## config.mk

```make
export PLATFORM = asap7
export DESIGN_NAME = pack_arbiter
export DESIGN_NICKNAME = d
export VERILOG_FILES = /design/src/rtl/pack_arb_pkg.sv /design/src/rtl/pack_arbiter_rr_pick.sv /design/src/rtl/pack_arbiter.sv
export SDC_FILE = /design/constraint.sdc
export NUM_CORES = 1
export LEC_CHECK = 0
export BUFFER_PORTS_ARGS = -buffer_cell BUFx2_ASAP7_75t_R
export CAP_MARGIN = 15
export CORE_MARGIN = 1.5
export CORE_UTILIZATION = 25
export CORNER = TC
export CTS_CLUSTER_SIZE = 14
export DETAILED_ROUTE_END_ITERATION = 10
export PLACE_DENSITY = 0.52
export SYNTH_ARGS = -nofsm -noshare
export SYNTH_HDL_FRONTEND = slang
export SYNTH_SLANG_ARGS = --single-unit
```

## constraint.sdc

```tcl
# times in ps, capacitances in fF
create_clock -name clk -period 495 [get_ports clk]
set_input_delay 0 -clock clk [delete_from_list [all_inputs] [get_ports clk]]
set_output_delay 0 -clock clk [all_outputs]
set_load 2 [all_outputs]
```

## src/rtl/pack_arb_pkg.sv

```systemverilog
// Shared definitions for the byte-packing arbiter.
//   state_t        : arbiter FSM states (PAD is used only by the flush build)
//   BYTES_PER_WORD : bytes packed into one FIFO word
//   idx_w()        : index width for a vector of n sources (minimum 1 bit)
package pack_arb_pkg;

  typedef enum logic [1:0] {
    ST_IDLE    = 2'd0,
    ST_COLLECT = 2'd1,
    ST_PUSH    = 2'd2,
    ST_PAD     = 2'd3
  } state_t;

  localparam int BYTES_PER_WORD = 4;

  function automatic int idx_w(input int n);
    return (n <= 2) ? 1 : $clog2(n);
  endfunction

endpackage

```

## src/rtl/pack_arbiter_rr_pick.sv

```systemverilog
// Combinational round-robin picker: returns the first requesting index at or
// after i_ptr, wrapping at N.
//   i_req  in  N    request vector
//   i_ptr  in  IW   highest-priority index this round (must be < N)
//   o_idx  out IW   picked index (0 when nothing requests)
//   o_any  out 1    at least one request is set
module rr_pick #(
  parameter int N  = 4,
  parameter int IW = 2
) (
  input  logic [N-1:0]  i_req,
  input  logic [IW-1:0] i_ptr,
  output logic [IW-1:0] o_idx,
  output logic          o_any
);

  logic [N-1:0] w_rot;

  always_comb begin
    // Rotate so bit 0 corresponds to the pointer position.
    w_rot = N'({i_req, i_req} >> i_ptr);
    o_any = 1'b0;
    o_idx = '0;
    for (int k = 0; k < N; k++) begin
      if (!o_any && w_rot[k]) begin
        o_any = 1'b1;
        o_idx = IW'((int'(i_ptr) + k) % N);
      end
    end
  end

endmodule

```

## src/rtl/pack_arbiter.sv

```systemverilog
// Arbitrates NUM_REQ byte sources onto one 8->32 packing shift register.
// Grants one source round-robin, holds the grant for a full word, strobes
// bytes into the packer, then pushes the finished word into the FIFO.
// Optional macro TIMEOUT_FLUSH_EN: a partial word idle for TIMEOUT cycles is
// zero-padded (PAD state) and pushed with word_bytes = bytes actually received.
// Ports:
//   clk, rst              clock, synchronous active-high reset
//   req_valid/req_data    per-source byte and valid (source i at [8i+7:8i])
//   req_ready             byte of source i accepted when valid & ready
//   shift_en/shift_data   packer shift strobe and byte
//   fifo_full             downstream FIFO cannot accept
//   fifo_push             completed word written to FIFO this edge
//   word_src/word_bytes   owner and valid byte count of the pushed word
//   busy                  FSM not idle
module pack_arbiter
  import pack_arb_pkg::*;
#(
  parameter int NUM_REQ = 4,
  parameter int TIMEOUT = 16
) (
  input  logic                 clk,
  input  logic                 rst,
  input  logic [NUM_REQ-1:0]   req_valid,
  input  logic [8*NUM_REQ-1:0] req_data,
  output logic [NUM_REQ-1:0]   req_ready,
  output logic                 shift_en,
  output logic [7:0]           shift_data,
  input  logic                 fifo_full,
  output logic                 fifo_push,
  output logic [2:0]           word_src,
  output logic [2:0]           word_bytes,
  output logic                 busy
);

  localparam int IW = idx_w(NUM_REQ);

  state_t        r_state, w_next;
  logic [1:0]    r_cnt;
  logic [IW-1:0] r_ptr, r_grant;
  logic [IW-1:0] w_pick_idx, w_ptr_inc;
  logic          w_pick_any, w_accept, w_push, w_timeout;
  logic [7:0]    w_byte [NUM_REQ];

  for (genvar i = 0; i < NUM_REQ; i++) begin : g_bytes
    assign w_byte[i] = req_data[8*i +: 8];
  end

  rr_pick #(.N(NUM_REQ), .IW(IW)) u_pick (
    .i_req (req_valid),
    .i_ptr (r_ptr),
    .o_idx (w_pick_idx),
    .o_any (w_pick_any)
  );

  assign w_accept  = (r_state == ST_COLLECT) && req_valid[r_grant];
  assign w_push    = (r_state == ST_PUSH) && !fifo_full;
  assign w_ptr_inc = (r_grant == IW'(NUM_REQ - 1)) ? '0 : r_grant + 1'b1;

`ifdef TIMEOUT_FLUSH_EN
  localparam int TW = $clog2(TIMEOUT + 1);
  logic [TW-1:0] r_idle;
  logic [2:0]    r_bytes;

  // Fires on the TIMEOUT-th consecutive idle cycle of a partial word.
  assign w_timeout  = (r_state == ST_COLLECT) && (r_cnt != 2'd0) && !w_accept &&
                      (r_idle == TW'(TIMEOUT - 1));
  assign word_bytes = r_bytes;

  always_ff @(posedge clk) begin
    if (rst) begin
      r_idle  <= '0;
      r_bytes <= 3'(BYTES_PER_WORD);
    end else begin
      if (r_state != ST_COLLECT || w_accept) r_idle <= '0;
      else if (r_cnt != 2'd0)                r_idle <= r_idle + 1'b1;
      if (w_timeout)   r_bytes <= {1'b0, r_cnt};
      else if (w_push) r_bytes <= 3'(BYTES_PER_WORD);
    end
  end
`else
  assign w_timeout  = 1'b0;
  assign word_bytes = 3'(BYTES_PER_WORD);
`endif

  always_comb begin
    w_next     = r_state;
    req_ready  = '0;
    shift_en   = 1'b0;
    shift_data = 8'h00;
    fifo_push  = 1'b0;
    word_src   = 3'd0;
    busy       = (r_state != ST_IDLE);
    case (r_state)
      ST_IDLE: begin
        if (w_pick_any) w_next = ST_COLLECT;
      end
      ST_COLLECT: begin
        req_ready[r_grant] = 1'b1;
        shift_en           = req_valid[r_grant];
        shift_data         = w_byte[r_grant];
        if (w_accept && r_cnt == 2'(BYTES_PER_WORD - 1)) w_next = ST_PUSH;
        else if (w_timeout)                              w_next = ST_PAD;
      end
      ST_PUSH: begin
        fifo_push = !fifo_full;
        word_src  = 3'(r_grant);
        if (!fifo_full) w_next = ST_IDLE;
      end
`ifdef TIMEOUT_FLUSH_EN
      ST_PAD: begin
        // Zero bytes fill the rest of the word; sources are held off.
        shift_en = 1'b1;
        if (r_cnt == 2'(BYTES_PER_WORD - 1)) w_next = ST_PUSH;
      end
`endif
      default: w_next = ST_IDLE;
    endcase
  end

  always_ff @(posedge clk) begin
    if (rst) begin
      r_state <= ST_IDLE;
      r_cnt   <= 2'd0;
      r_ptr   <= '0;
      r_grant <= '0;
    end else begin
      r_state <= w_next;
      if (r_state == ST_IDLE && w_pick_any) r_grant <= w_pick_idx;
      // Count wraps 3->0 on the last byte of the word.
      if (w_accept || r_state == ST_PAD)    r_cnt   <= r_cnt + 1'b1;
      if (w_push)                           r_ptr   <= w_ptr_inc;
    end
  end

endmodule

```

## asap7_excerpts/config.mk

```make
# From asap7/config.mk (excerpt)
# A value set with ?= is a default, which the design's own settings replace.
export DONT_USE_CELLS          = *x1p*_ASAP7* *xp*_ASAP7*
export DONT_USE_CELLS          += SDF* ICG*
export PLACE_DENSITY ?= 0.60
export MIN_ROUTING_LAYER       ?= M2
export MIN_CLK_ROUTING_LAYER   ?= M4
export MAX_ROUTING_LAYER       ?= M7
```

## asap7_excerpts/tech.lef

```lef
# From asap7/lef/asap7_tech_1x_201209.lef (excerpt)
LAYER M2
  TYPE ROUTING ;
  DIRECTION HORIZONTAL ;
  WIDTH 0.018 ;
  PITCH 0.045 0.036 ;
END M2
LAYER M3
  TYPE ROUTING ;
  DIRECTION VERTICAL ;
  PITCH 0.036 ;
  WIDTH 0.018 ;
END M3
LAYER M4
  TYPE ROUTING ;
  DIRECTION HORIZONTAL ;
  PITCH 0.048 ;
  WIDTH 0.024 ;
END M4
LAYER M5
  TYPE ROUTING ;
  DIRECTION VERTICAL ;
  PITCH 0.048 ;
  WIDTH 0.024 ;
END M5
LAYER M6
  TYPE ROUTING ;
  DIRECTION HORIZONTAL ;
  PITCH 0.064 ;
  WIDTH 0.032 ;
END M6
LAYER M7
  TYPE ROUTING ;
  DIRECTION VERTICAL ;
  PITCH 0.064 ;
  WIDTH 0.032 ;
  TYPE ROUTING ;
  DIRECTION VERTICAL ;
END M7
# From asap7/lef/asap7sc7p5t_28_R_1x_220121a.lef (excerpt)
SITE asap7sc7p5t
  CLASS CORE ;
  SIZE 0.054 BY 0.270 ;
END asap7sc7p5t
```

## asap7_excerpts/setRC.tcl

```tcl
# From asap7/setRC.tcl (excerpt)
# Resistance in kohm and capacitance in fF, per um of wire. Final timing uses extracted values instead.
set_layer_rc -layer M2 -resistance 4.62311E-02 -capacitance 1.84542E-01
set_layer_rc -layer M3 -resistance 3.63251E-02 -capacitance 1.53955E-01
set_layer_rc -layer M4 -resistance 2.03083E-02 -capacitance 1.89434E-01
set_layer_rc -layer M5 -resistance 1.93005E-02 -capacitance 1.71593E-01
set_layer_rc -layer M6 -resistance 1.18619E-02 -capacitance 1.76146E-01
set_layer_rc -layer M7 -resistance 1.25311E-02 -capacitance 1.47030E-01
set_wire_rc -signal -resistance 3.23151E-02 -capacitance 1.73323E-01
set_wire_rc -clock -resistance 5.13971E-02 -capacitance 1.44549E-01
```

## asap7_excerpts/cells.lib

```liberty
/* Parts of the Liberty data used for synthesis and timing (excerpt, values as in the source).
   Cells: for some kinds of gate, the type with the most instances after synthesis (run 1). Some
   cells of the worst setup path after layout (run 1) are included. Delay tables are given for some
   arcs of that path. All files have the units and conditions of the first. Other cells, attributes
   and tables are omitted. */
/* asap7/lib/NLDM/asap7sc7p5t_AO_RVT_TT_nldm_211120.lib.gz */
library (asap7sc7p5t_AO_RVT_TT_nldm_211120) {
  delay_model : table_lookup;
  capacitive_load_unit (1,ff);
  leakage_power_unit : "1pW";
  time_unit : "1ps";
  voltage_unit : "1V";
  input_threshold_pct_fall : 50;
  input_threshold_pct_rise : 50;
  nom_temperature : 25;
  nom_voltage : 0.7;
  output_threshold_pct_fall : 50;
  output_threshold_pct_rise : 50;
  slew_lower_threshold_pct_fall : 10;
  slew_lower_threshold_pct_rise : 10;
  slew_upper_threshold_pct_fall : 90;
  slew_upper_threshold_pct_rise : 90;
  operating_conditions (PVT_0P7V_25C) {
    process : 1;
    temperature : 25;
    voltage : 0.7;
  }
  cell (AO21x1_ASAP7_75t_R) {
    area : 0.08748;
    leakage_power () {
      value : 121.333;
    }
    pin (Y) {
      direction : output;
      function : "(A1 * A2) + (B)";
    }
    pin (A1) {
      direction : input;
      capacitance : 0.556025;
      rise_capacitance : 0.556025;
      fall_capacitance : 0.547479;
    }
    pin (A2) {
      direction : input;
      capacitance : 0.57002;
      rise_capacitance : 0.57002;
      fall_capacitance : 0.56961;
    }
    pin (B) {
      direction : input;
      capacitance : 0.570737;
      rise_capacitance : 0.56451;
      fall_capacitance : 0.570737;
    }
  }
}
/* asap7/lib/NLDM/asap7sc7p5t_INVBUF_RVT_TT_nldm_220122.lib.gz */
library (asap7sc7p5t_INVBUF_RVT_TT_nldm_211120) {
  lu_table_template (delay_template_7x7_x1) {
    variable_1 : input_net_transition;
    variable_2 : total_output_net_capacitance;
  }
  cell (INVx1_ASAP7_75t_R) {
    area : 0.04374;
    leakage_power () {
      value : 51.1588;
    }
    pin (Y) {
      direction : output;
      function : "!A";
    }
    pin (A) {
      direction : input;
      capacitance : 0.619928;
      rise_capacitance : 0.619928;
      fall_capacitance : 0.619647;
    }
  }
  cell (INVx3_ASAP7_75t_R) {
    area : 0.0729;
    pin (Y) {
      direction : output;
      function : "!A";
      timing () {
        related_pin : "A";
        timing_sense : negative_unate;
        timing_type : combinational;
        cell_fall (delay_template_7x7_x1) {
          index_1 ("5, 10, 20, 40, 80, 160, 320");
          index_2 ("1.44, 2.88, 5.76, 11.52, 23.04, 46.08, 92.16");
          values ( \
            "5.02483, 6.60537, 9.76791, 16.0529, 28.5313, 53.49, 103.442", \
            "6.43062, 8.34563, 11.4836, 17.7814, 30.2874, 55.1746, 105.261", \
            "8.38607, 10.9878, 14.9703, 21.4408, 33.7908, 58.6813, 108.671", \
            "10.9016, 14.5221, 19.9901, 28.1584, 40.9919, 65.9456, 115.663", \
            "14.0775, 19.1248, 26.7309, 38.0251, 54.6368, 79.9239, 129.536", \
            "18.0532, 24.9279, 35.4328, 51.2369, 74.2073, 107.778, 158.647", \
            "22.4354, 31.8208, 46.311, 68.1924, 99.9926, 145.174, 213.178" \
          );
        }
      }
    }
    pin (A) {
      direction : input;
      capacitance : 1.76686;
      rise_capacitance : 1.76574;
      fall_capacitance : 1.76686;
    }
  }
}
/* asap7/lib/NLDM/asap7sc7p5t_OA_RVT_TT_nldm_211120.lib.gz */
library (asap7sc7p5t_OA_RVT_TT_nldm_211120) {
  cell (OA211x2_ASAP7_75t_R) {
    area : 0.11664;
    leakage_power () {
      value : 158.446;
    }
    pin (Y) {
      direction : output;
      function : "(A1 * B * C) + (A2 * B * C)";
    }
    pin (A1) {
      direction : input;
      capacitance : 0.488092;
      rise_capacitance : 0.483123;
      fall_capacitance : 0.488092;
    }
    pin (A2) {
      direction : input;
      capacitance : 0.516908;
      rise_capacitance : 0.516651;
      fall_capacitance : 0.516908;
    }
    pin (B) {
      direction : input;
      capacitance : 0.393812;
      rise_capacitance : 0.393812;
      fall_capacitance : 0.387549;
    }
    pin (C) {
      direction : input;
      capacitance : 0.404454;
      rise_capacitance : 0.404454;
      fall_capacitance : 0.395856;
    }
  }
}
/* asap7/lib/NLDM/asap7sc7p5t_SEQ_RVT_TT_nldm_220123.lib */
library (asap7sc7p5t_SEQ_RVT_TT_nldm_220123) {
  lu_table_template (delay_template_7x7) {
    variable_1 : input_net_transition;
    variable_2 : total_output_net_capacitance;
  }
  cell (DFFHQNx1_ASAP7_75t_R) {
    area : 0.2916;
    pin (QN) {
      direction : output;
      function : "IQN";
      timing () {
        related_pin : "CLK";
        timing_sense : non_unate;
        timing_type : rising_edge;
        cell_rise (delay_template_7x7) {
          index_1 ("5, 10, 20, 40, 80, 160, 320");
          index_2 ("0.72, 1.44, 2.88, 5.76, 11.52, 23.04, 46.08");
          values ( \
            "46.8856, 51.7585, 59.6949, 73.0025, 96.6372, 142.289, 233.065", \
            "48.6113, 53.4897, 61.4278, 74.7336, 98.3684, 144.016, 234.801", \
            "51.8696, 56.7494, 64.6866, 77.9935, 101.628, 147.28, 238.056", \
            "57.2704, 62.1524, 70.0953, 83.3979, 107.046, 152.682, 243.462", \
            "64.7174, 69.5804, 77.5282, 90.8352, 114.478, 160.117, 250.894", \
            "74.8327, 79.7006, 87.6505, 100.964, 124.6, 170.263, 261.046", \
            "88.0252, 92.9301, 100.866, 114.184, 137.832, 183.475, 274.383" \
          );
        }
      }
    }
    pin (CLK) {
      direction : input;
      capacitance : 0.474736;
      rise_capacitance : 0.474467;
      fall_capacitance : 0.474736;
    }
    pin (D) {
      direction : input;
      capacitance : 0.558822;
      rise_capacitance : 0.558822;
      fall_capacitance : 0.555706;
    }
    ff (IQN,IQNN) {
      clocked_on : "CLK";
      next_state : "!D";
    }
  }
}
/* asap7/lib/NLDM/asap7sc7p5t_SIMPLE_RVT_TT_nldm_211120.lib.gz */
library (asap7sc7p5t_SIMPLE_RVT_TT_nldm_211120) {
  cell (AND2x2_ASAP7_75t_R) {
    area : 0.08748;
    leakage_power () {
      value : 149.786;
    }
    pin (Y) {
      direction : output;
      function : "(A * B)";
    }
    pin (A) {
      direction : input;
      capacitance : 0.483326;
      rise_capacitance : 0.483326;
      fall_capacitance : 0.470103;
    }
    pin (B) {
      direction : input;
      capacitance : 0.526322;
      rise_capacitance : 0.526025;
      fall_capacitance : 0.526322;
    }
  }
  cell (OR2x2_ASAP7_75t_R) {
    area : 0.08748;
    leakage_power () {
      value : 150.186;
    }
    pin (Y) {
      direction : output;
      function : "(A) + (B)";
    }
    pin (A) {
      direction : input;
      capacitance : 0.506717;
      rise_capacitance : 0.495458;
      fall_capacitance : 0.506717;
    }
    pin (B) {
      direction : input;
      capacitance : 0.520764;
      rise_capacitance : 0.520764;
      fall_capacitance : 0.519559;
    }
  }
}
```

======== Word-level counts from Yosys, hierarchy flattened ========
Index checks and enable logic that the tools add are counted.
word-level totals
  register bits after elaboration ......... 8
  input bits .............................. 39
  output and inout bits ................... 21
operators by class
  add/sub/neg operators ................... 5
  $lt $le $gt $ge ......................... 3
  equality and inequality tests ........... 8
  shifts and indexed selects .............. 1
  multiplexer cells ....................... 25
  bitwise gates (word level) .............. 1
  reductions and logical operators ........ 16
operator list
  operator                                                                              number
  8-bit two-way mux                                                                     3
  2-bit two-way mux                                                                     9
  8-bit binary-select mux with 2-bit select                                             1
  2-bit == test (second input constant)                                                 4
  1-bit logical AND                                                                     8
  1-bit two-way mux                                                                     8
  8-bit by 2-bit >> shifter with 4-bit output                                           1
  2-bit by 1-bit adder with 2-bit output (second input constant)                        3
  2-bit case mux with 3 select lines                                                    1
  2-bit adder (second input constant)                                                   2
  1-bit zero test                                                                       4
  4-bit two-way mux                                                                     1
  2-bit inequality test (second input constant)                                         2
  3-bit greater-or-equal comparator (second input constant)                             1
  2-bit by 3-bit less-than comparator with 1-bit output (second input constant)         1
  2-bit NOT with 3-bit output                                                           1
  3-bit AND reduction                                                                   1
  1-bit binary-select mux with 2-bit select                                             1
  1-bit demux with 2-bit select                                                         1
  2-bit by 1-bit == test with 1-bit output (second input constant)                      1
  2-bit by 1-bit greater-or-equal comparator with 1-bit output (second input constant)  1
  2-bit zero test                                                                       1
  2-bit by 1-bit inequality test with 1-bit output (second input constant)              1
  2-bit nonzero test                                                                    1
  1-bit logical OR                                                                      1

======== Depth between registers and ports, before layout ========
Gate-level depths: netlist (run 1).
  depth in word-level cells ............... 13
  mapped depth ............................ 6
  depth with buffers taken out ............ 5

======== By module ========
From an unflattened synthesis (run 1), not the netlist that was laid out.
second synthesis, totals
  cell total of the unflattened synthesis .. 136
  area total of the unflattened synthesis .. 13.734 µm²
modules (own cells, without submodules)
  module        instances  cells an instance  area each (µm²)  seq. area each (µm²)
  pack_arbiter  1          121                12.349           2.333
  rr_pick       1          15                 1.385            0.000

======== Worst setup path before layout (run 1) ========
No wires, ideal clock.
  path kind ............................... register -> register
  start point ............................. register r_grant[0]
  end point ............................... register r_state[1]
  arrival ................................. 204.5 ps
  required time ........................... 474.9 ps
  setup slack ............................. 270.3 ps
  cell stages (with the launch flop) ...... 6
  path buffers ............................ 0
  clock period less this slack ............ 224.7 ps
  cells stage by stage .................... DFFHQNx1 -> INVx1 -> OA211x2 -> OR4x1 -> NAND2x1 -> OA211x2
on the way
  word-level cells in the longest chain between the ends .. 6
ends and longest elaborated chain
  item                                                               line                 RTL
  from (decl)                                                        pack_arbiter.sv:39   logic [IW-1:0] r_ptr, r_grant;
  from (signal assigned)                                             pack_arbiter.sv:128  if (r_state == ST_IDLE && w_pick_any) r_grant <= w_pick_idx;
  1-bit binary-select mux with 2-bit select                          pack_arbiter.sv:55   assign w_accept = (r_state == ST_COLLECT) && req_valid[r_grant];
  1-bit two-way mux (not written as such)                            pack_arbiter.sv:55
  1-bit logical AND                                                  pack_arbiter.sv:55
  1-bit logical AND                                                  pack_arbiter.sv:101  if (w_accept && r_cnt == 2'(BYTES_PER_WORD - 1)) w_next = ST_PUSH;
  2-bit by 1-bit inequality test with 1-bit output (no source line)  n/a
  3-bit AND reduction (no source line)                               n/a
  to (signal assigned)                                               pack_arbiter.sv:127  r_state <= w_next;
  to (decl)                                                          pack_arbiter.sv:37   state_t r_state, w_next;
No other way between the ends. The select of a mux whose other input is x is not followed.
A chain may end at the register's enable or synchronous reset.

======== Worst setup path after layout (run 1) ========
  start point ............................. register r_grant[1]
  end point ............................... output port shift_data[5]
on the way
  word-level cells in the longest chain between the ends .. 5
ends and longest elaborated chain
  item                                                  line                 RTL
  2-bit NOT with 3-bit output (not written as such)     pack_arbiter.sv:100  shift_data = w_byte[r_grant];
  8-bit binary-select mux with 2-bit select             pack_arbiter.sv:100
  8-bit two-way mux (not written as such) (2 in a row)  pack_arbiter.sv:100
  8-bit two-way mux                                     pack_arbiter.sv:93   case (r_state)
  to (decl)                                             pack_arbiter.sv:27   output logic [7:0] shift_data,
No other way between the ends. The select of a mux whose other input is x is not followed.

======== The excerpt's cells in the synthesized netlist (run 1) ========
instances and area
  cell type         number  total area (µm²)
  AO21x1            19      1.662
  AND2x2            17      1.487
  OA211x2           14      1.633
  INVx1             13      0.569
  OR2x2             12      1.050
  DFFHQNx1          8       2.333
  INVx3             1       0.073
  other types (15)  44      4.170
  total             128     12.976

======== Slew, load and delay along the final worst setup path (run 1) ========
With extracted wires. A load is pins plus wire; the timer also models wire resistance, so a delay can differ from the table's value at that load.
start of the path
  path kind ............................... register -> output
  launch clock arrival .................... 37.5 ps
arc by arc
  cell type  pins     transitions  input wire delay (ps)  input transition (ps)  fanout  load (fF)  arc delay (ps)  arrival at the output (ps)
  DFFHQNx1   CLK->QN  rise->rise   0.0                    15.2                   25      17.49      122.4           159.9
  INVx3      A->Y     rise->fall   1.6                    168.1                  19      12.14      51.5            213.1
  AO21x1     A1->Y    fall->fall   3.6                    68.0                   1       0.68       35.0            251.7
  OR2x2      B->Y     fall->fall   0.1                    11.0                   1       0.63       22.5            274.2
  OA211x2    B->Y     fall->fall   0.1                    10.3                   1       0.66       34.7            309.0
  BUFx2      A->Y     fall->fall   0.1                    12.8                   1       2.50       23.2            332.3
at the end point
  arrival ................................. 332.7 ps
  required time ........................... 495.0 ps
  setup slack ............................. 162.3 ps

==> results.md, run 1 <==
- First-pass GRT wire length: about 590 um
- WHS Path Cells: 4
- Crit path required time: 495 ps
- Largest net degree at the start of global routing: 26
- Hold buffer count at CTS: 2
- Arrival time at the worst endpoint: roughly 330 ps
- Setup TNS: 0 ps
- Clock Tree Root: BUFx2
- Crit end category: primary output
- F_max: 3010 MHz
- Port Buf Inserts: 55
- # setup viols final: 0
- FF-to-FF End: r_state[1]
- Crit path time final: 333 ps
- Critical path type: flop to primary output
- Latest clock arrival within the worst-skew pair: roughly 38 ps
- Placed insts: ~230
- Die height: 10.2 um
- Worst r2r path cells: 5
- Min-delay worst type: input port to flop
- Clock Sinks: 8
- WL M2: 137 um
- Total CTS buffers: 3
- Crit Path Max Fanout: 25
- Status: finished, final reports clean
- Sequential-to-total area share from yosys stat: 0.180
- DIE WIDTH: about 10 um
- Combinational power share: 0.505
- Register area: around 2.3 um^2
- DR vias/cell: between 5 and 6
- Yosys top cell by area: DFFHQNx1
- FFs w/ async S/R, synth: 0
- Hold Crit Start: rst
- DRC errors left: 0
- Row Count: 26
- H-tree Lvls: 1
- Clock network fraction of design power: 0.162
- Vias: 1300
- Drt total wl: between 300 and 400 um
- Post-CTS resize count: 0
- FF-to-FF setup slack: 182 ps
- Wire length on M3: around 160 um
- Total core area: about 50 um^2
- TritonCTS clock tree: built
- I/O pins: 60
- Detail Route Antenna Nets: 0
- Seq pwr share: 0.334
- Area grow syn2layout: 38.5%
- Die Area: 104 um^2
- Startpoint types: flop
- Drt first-iter violations: 20
- Fin. Hold Viols: 0
- Sw Share: 0.349
- Internal: about 50 uW
- Area fraction of the dominant cell type after synthesis: 0.180
- Final nets: 219
- Share of cells above drive strength 1: 0.601
- Setup repair after global routing missed its margin: false
- Worst vdd ir: 0.594 mV
- Ys Warns: 1
- Worst Max-Slew Pin Slew: approximately 170 ps
- Post-Syn Instances: roughly 130
- Setup Buffers After CTS: 0
- Maximum buffer depth of the clock tree: 2
- Synth Cell Area: 13.0 um^2
- Most common cell in the netlist: AO21x1
- Cell Pwr Density: between 4000 and 5000 mW/mm^2
- GRT overflow: 0
- Antenna diode count: 0
- Reg2Reg Launch Point: r_grant[0]
- Worst-path clk slew: 15 ps
- Post-Syn Area per Cell: ~0.1 um^2
- Tot Pwr: a little under 80 uW
- Worst slew margin: 0.474
- Final cycle utilization of the critical path: 0.672
- DRT Pass-1 Iters: 4
- Synth top cells by count: 19 x AO21x1, 17 x AND2x2, 14 x OA211x2, 13 x INVx1, 12 x OR2x2
- Total leakage power: 0.0154 uW
- Final instance count without filler cells: 230
- Synth top area cells: DFFHQNx1 18%, AO21x1 13%, OA211x2 13%
- MaxCap Viol Count: 0
- Post-synth top flop: DFFHQNx1
- Slew Limit Fails: 0
- Hold Path Sink: r_state[0]
- Gp weighted congestion: approximately 0.52
- Avg WL per Cell: about 1.6 um
- Wire length on M4: approximately 64 um
- Starting density of the core: 0.257
- Vias in the first global route: between 1000 and 1500
- Multi-input gate area: around 9 um^2
- Yosys reg bits: 8
- Library cells used by synthesis: 22
- Switch Pwr: 27.0 uW
- GRT Util Overall: 0.0458
- Filler cells: ~270
- Hpwl dp: about 330 um
- Max Clock Skew: between 1.5 and 2 ps
[layout make-up]
type | count | area share
timing repair buffer | 57 | 0.231
tie | 4 | 0.00973
inverter | 14 | 0.0357
clock buffer | 3 | 0.0122
multi-input combinational | 92 | 0.497
tap | 52 | 0.0843
sequential | 8 | 0.130
[layout by cell type, fill, tap and decap left out]
cell type / n
TIEHIx1: 1
XOR2x2: 1
INVx1: 13
AO21x1: 19
TIELOx1: 3
OAI21x1: 2
OA211x2: 14
AOI21x1: 2
OR4x1: 2
AO221x1: 4
INVx3: 1
DFFHQNx1: 8
NOR2x1: 1
OA21x2: 2
OR2x2: 12
NAND2x1: 4
AND3x1: 10
BUFx2: 60
OR3x1: 2
AND2x2: 17
[power groups by stage]
stage	combinational, uW	sequential (uW)	clock [uW]
3_5_place_dp	39.0	26.4	0
2_1_floorplan	31.1	23.8	0
4_1_cts	39.3	25.8	12.9
6_report	39.0	25.8	12.5
3_3_place_gp	38.7	26.3	0
5_1_grt	41.1	26.0	13.6
[state kept, by name, summed over array words and instances, names as in the netlist]
register / cells
r_state: 2
r_ptr: 2
r_cnt: 2
r_grant: 2
[worst max-delay path, stage by stage, from the launching register on]
cell and delay, ps:
DFFHQNx1 122, INVx3 52, AO21x1 35, OR2x2 22
OA211x2 35, BUFx2 23
[stage by stage]
stage	hold WS, ps	setup WS (ps)	instance area [um^2]	util
after CTS	9.15	157	18.0	0.357
final	10.3	162	18.0	0.357
after global routing	9.07	145	18.0	0.357
after floorplan	-5.29	270	13.1	-
after detailed placement	20.3	178	17.6	0.349
after global placement	21.0	188	17.6	0.349
[cells by family after synthesis]
logic type             synth area share
XOR/XNOR                         0.0124
buffers and inverters             0.125
AND/OR/NAND/NOR                   0.326
flip-flops                        0.180
other                           0.00674
AO/OA/AOI/OAI                     0.351
[routing by layer]
| metal | track usage | share of wire | vias up |
|---|---|---|---|
| M7 | 0 | 0 | - |
| M6 | 0 | 0 | 0 |
| M5 | 0.0202 | 0.053 | 0 |
| M4 | 0.0378 | 0.17 | 25 |
| M3 | 0.0789 | 0.41 | 110 |
| M2 | 0.0900 | 0.36 | 632 |
| M1 | - | - | 533 |
[how the worst max path moves through the flow]
stage	slack (ps)	from	end
finish	162	r_grant[1]	shift_data[5]
global route	145	r_grant[1]	shift_data[1]
CTS	157	r_grant[1]	shift_data[5]
detailed placement	178	r_grant[0]	r_state[1]
global placement	188	r_grant[0]	r_state[1]
floorplan	270	r_grant[0]	r_state[1]
Power figures use the tool's default switching activity.
==> run 2, diff against run 1 <==
clock period = 320 ps   (was 495 ps; I/O delays follow)
==> run 2 against run 1 <==
Against the previous run: clock skew down 0.15 ps; critical path depth rose by 1; sequential share of layout area shrank 0.19 points; clock power up 56%; wire length increased by 5.0%; sequential power rose by 47%; die area is the same; global-route usage grew 0.069 points; critical path type unchanged; combinational power rose by 63%.
==> results.md, run 2 (synthesis gave the netlist of run 1 again) <==
- Status: finished, final reports clean
- Clock Tree Root: BUFx2
- Drt total wl: between 300 and 400 um
- Gp weighted congestion: 0.505
- Detail Route Antenna Nets: 0
- Tot Pwr: roughly 120 uW
- Total core area: about 50 um^2
- Placed Area: 17.9 um^2
- Cells along the critical path: BUFx3 -> AND2x2 -> AO21x1 -> OR2x2 -> OA211x2 -> BUFx2
- DRT Pass-1 Iters: 4
- Row Count: 26
- Total CTS buffers: 3
- GRT overflow: 0
- Largest net degree at the start of global routing: 20
- Final cycle utilization of the critical path: 0.918
- FF-to-FF End: r_state[1]
- Setup TNS: 0 ps
- First-pass GRT wire length: 603 um
- Leading cell type in the layout, fill and taps excluded: BUFx2
- Total leakage power: approximately 0.016 uW
- CP endpoint: shift_data[2]
- Arrival time at the worst endpoint: 294 ps
- Setup Buffers After CTS: 0
- H-tree Lvls: 1
- Area grow syn2layout: 40.6%
- TritonCTS clock tree: built
- Worst vdd ir: around 1 mV
- DR vias/cell: approximately 5.7
- Startpoint types: flop
- Fin. Hold Viols: 0
- F_max: ~3400 MHz
- Maximum buffer depth of the clock tree: 2
- Crit path time final: 294 ps
- Share of cells above drive strength 1: 0.608
- Worst path slowest cell: DFFHQNx1
- Starting density of the core: 0.257
- Reg2Reg Launch Point: r_grant[1]
- Worst Max-Slew Pin Slew: approximately 74 ps
- Slew Limit Fails: 0
- Crit Path Max Fanout: 18
- Port Buf Inserts: 55
- Die height: just over 10 um
- Critical path type: flop to primary output
- Crit end category: primary output
- CP startpoint: r_grant[1]
- MaxCap Viol Count: 0
- GRT Util Overall: 0.0465
- DIE WIDTH: slightly above 10 um
- Hold buffer count at CTS: 2
- Die Area: 104 um^2
- Max Clock Skew: about 1.6 ps
- Clock Sinks: 8
- # setup viols final: 0
- Worst slew margin: 0.770
- Vias: 1319
- Max stage delay on crit path: approximately 79 ps
- Avg WL per Cell: roughly 1.7 um
- Min-delay worst type: input port to flop
- Vias in the first global route: around 1300
- Final nets: roughly 220
- Worst-path clk slew: about 15 ps
- Antenna diode count: 0
- Cell Pwr Density: ~6600 mW/mm^2
- Drt first-iter violations: 62
- Worst slack, placed: ~68 ps
- FF-to-FF setup slack: 85 ps
- Post-CTS resize count: 0
- Most frequent cells in the layout: 60 x BUFx2, 19 x AO21x1, 17 x AND2x2, 14 x OA211x2, 13 x INVx1
- Latest clock arrival within the worst-skew pair: approximately 38 ps
- Setup WS post-layout: about 26 ps
- I/O pins: 60
- DRC errors left: 0
- Hpwl dp: 335 um
- Setup repair after global routing missed its margin: false
- Worst r2r path cells: 5
- Crit path required time: about 320 ps
- Final instance area: 18.2 um^2
-- run 2: area by class of cell --
class                           instances  area, um^2
Multi-Input combinational cell         92        8.94
Clock buffer                            3       0.219
Tie cell                                4       0.175
Inverter                               14       0.642
Sequential cell                         8        2.33
Timing Repair Buffer                   60        4.42
Fill cell                             270        32.2
Tap cell                               52        1.52
-- run 2: worst max-delay path, delay by kind of cell, from the launching register on --
| family | cells | cell delay, ps |
|---|---|---|
| buffers and inverters | 2 | 68 |
| AND/OR/NAND/NOR | 2 | 51 |
| AO/OA/AOI/OAI | 2 | 55 |
| flip-flops | 1 | 79 |
-- run 2: metal layers --
metal | vias to the layer above | wire length [um] | GRT usage
M1 | 539 | - | -
M2 | 649 | 138 | 0.0868
M3 | 106 | 172 | 0.0875
M4 | 25 | 68 | 0.0398
M5 | 0 | 18 | 0.0144
M6 | 0 | 0 | 0
M7 | - | 0 | 0
-- run 2: where the power goes --
part / switching [uW] / internal [uW]
clock: 9.89 / 9.58
combinational: 28.3 / 35.2
sequential: 4.08 / 33.8
total: 42.3 / 78.6
-- run 2: how the worst min path moves through the flow --
stage               from          to  slack (ps)  cells past startpoint
6_report       fifo_full  r_state[1]          10                      3
2_1_floorplan        rst  r_grant[1]          -5                      1
3_3_place_gp         rst  r_state[0]          21                      2
3_5_place_dp         rst  r_grant[1]          21                      2
5_1_grt              rst  r_grant[1]           9                      4
4_1_cts              rst  r_grant[1]          10                      4
-- run 2: per-stage QoR --
step / hold WS [ps] / instances / util
2_1_floorplan: -5.29 / 130 / -
3_3_place_gp: 20.8 / 228 / 0.355
3_5_place_dp: 20.9 / 228 / 0.355
4_1_cts: 10.4 / 233 / 0.362
5_1_grt: 9.24 / 233 / 0.362
6_report: 10.0 / 233 / 0.362
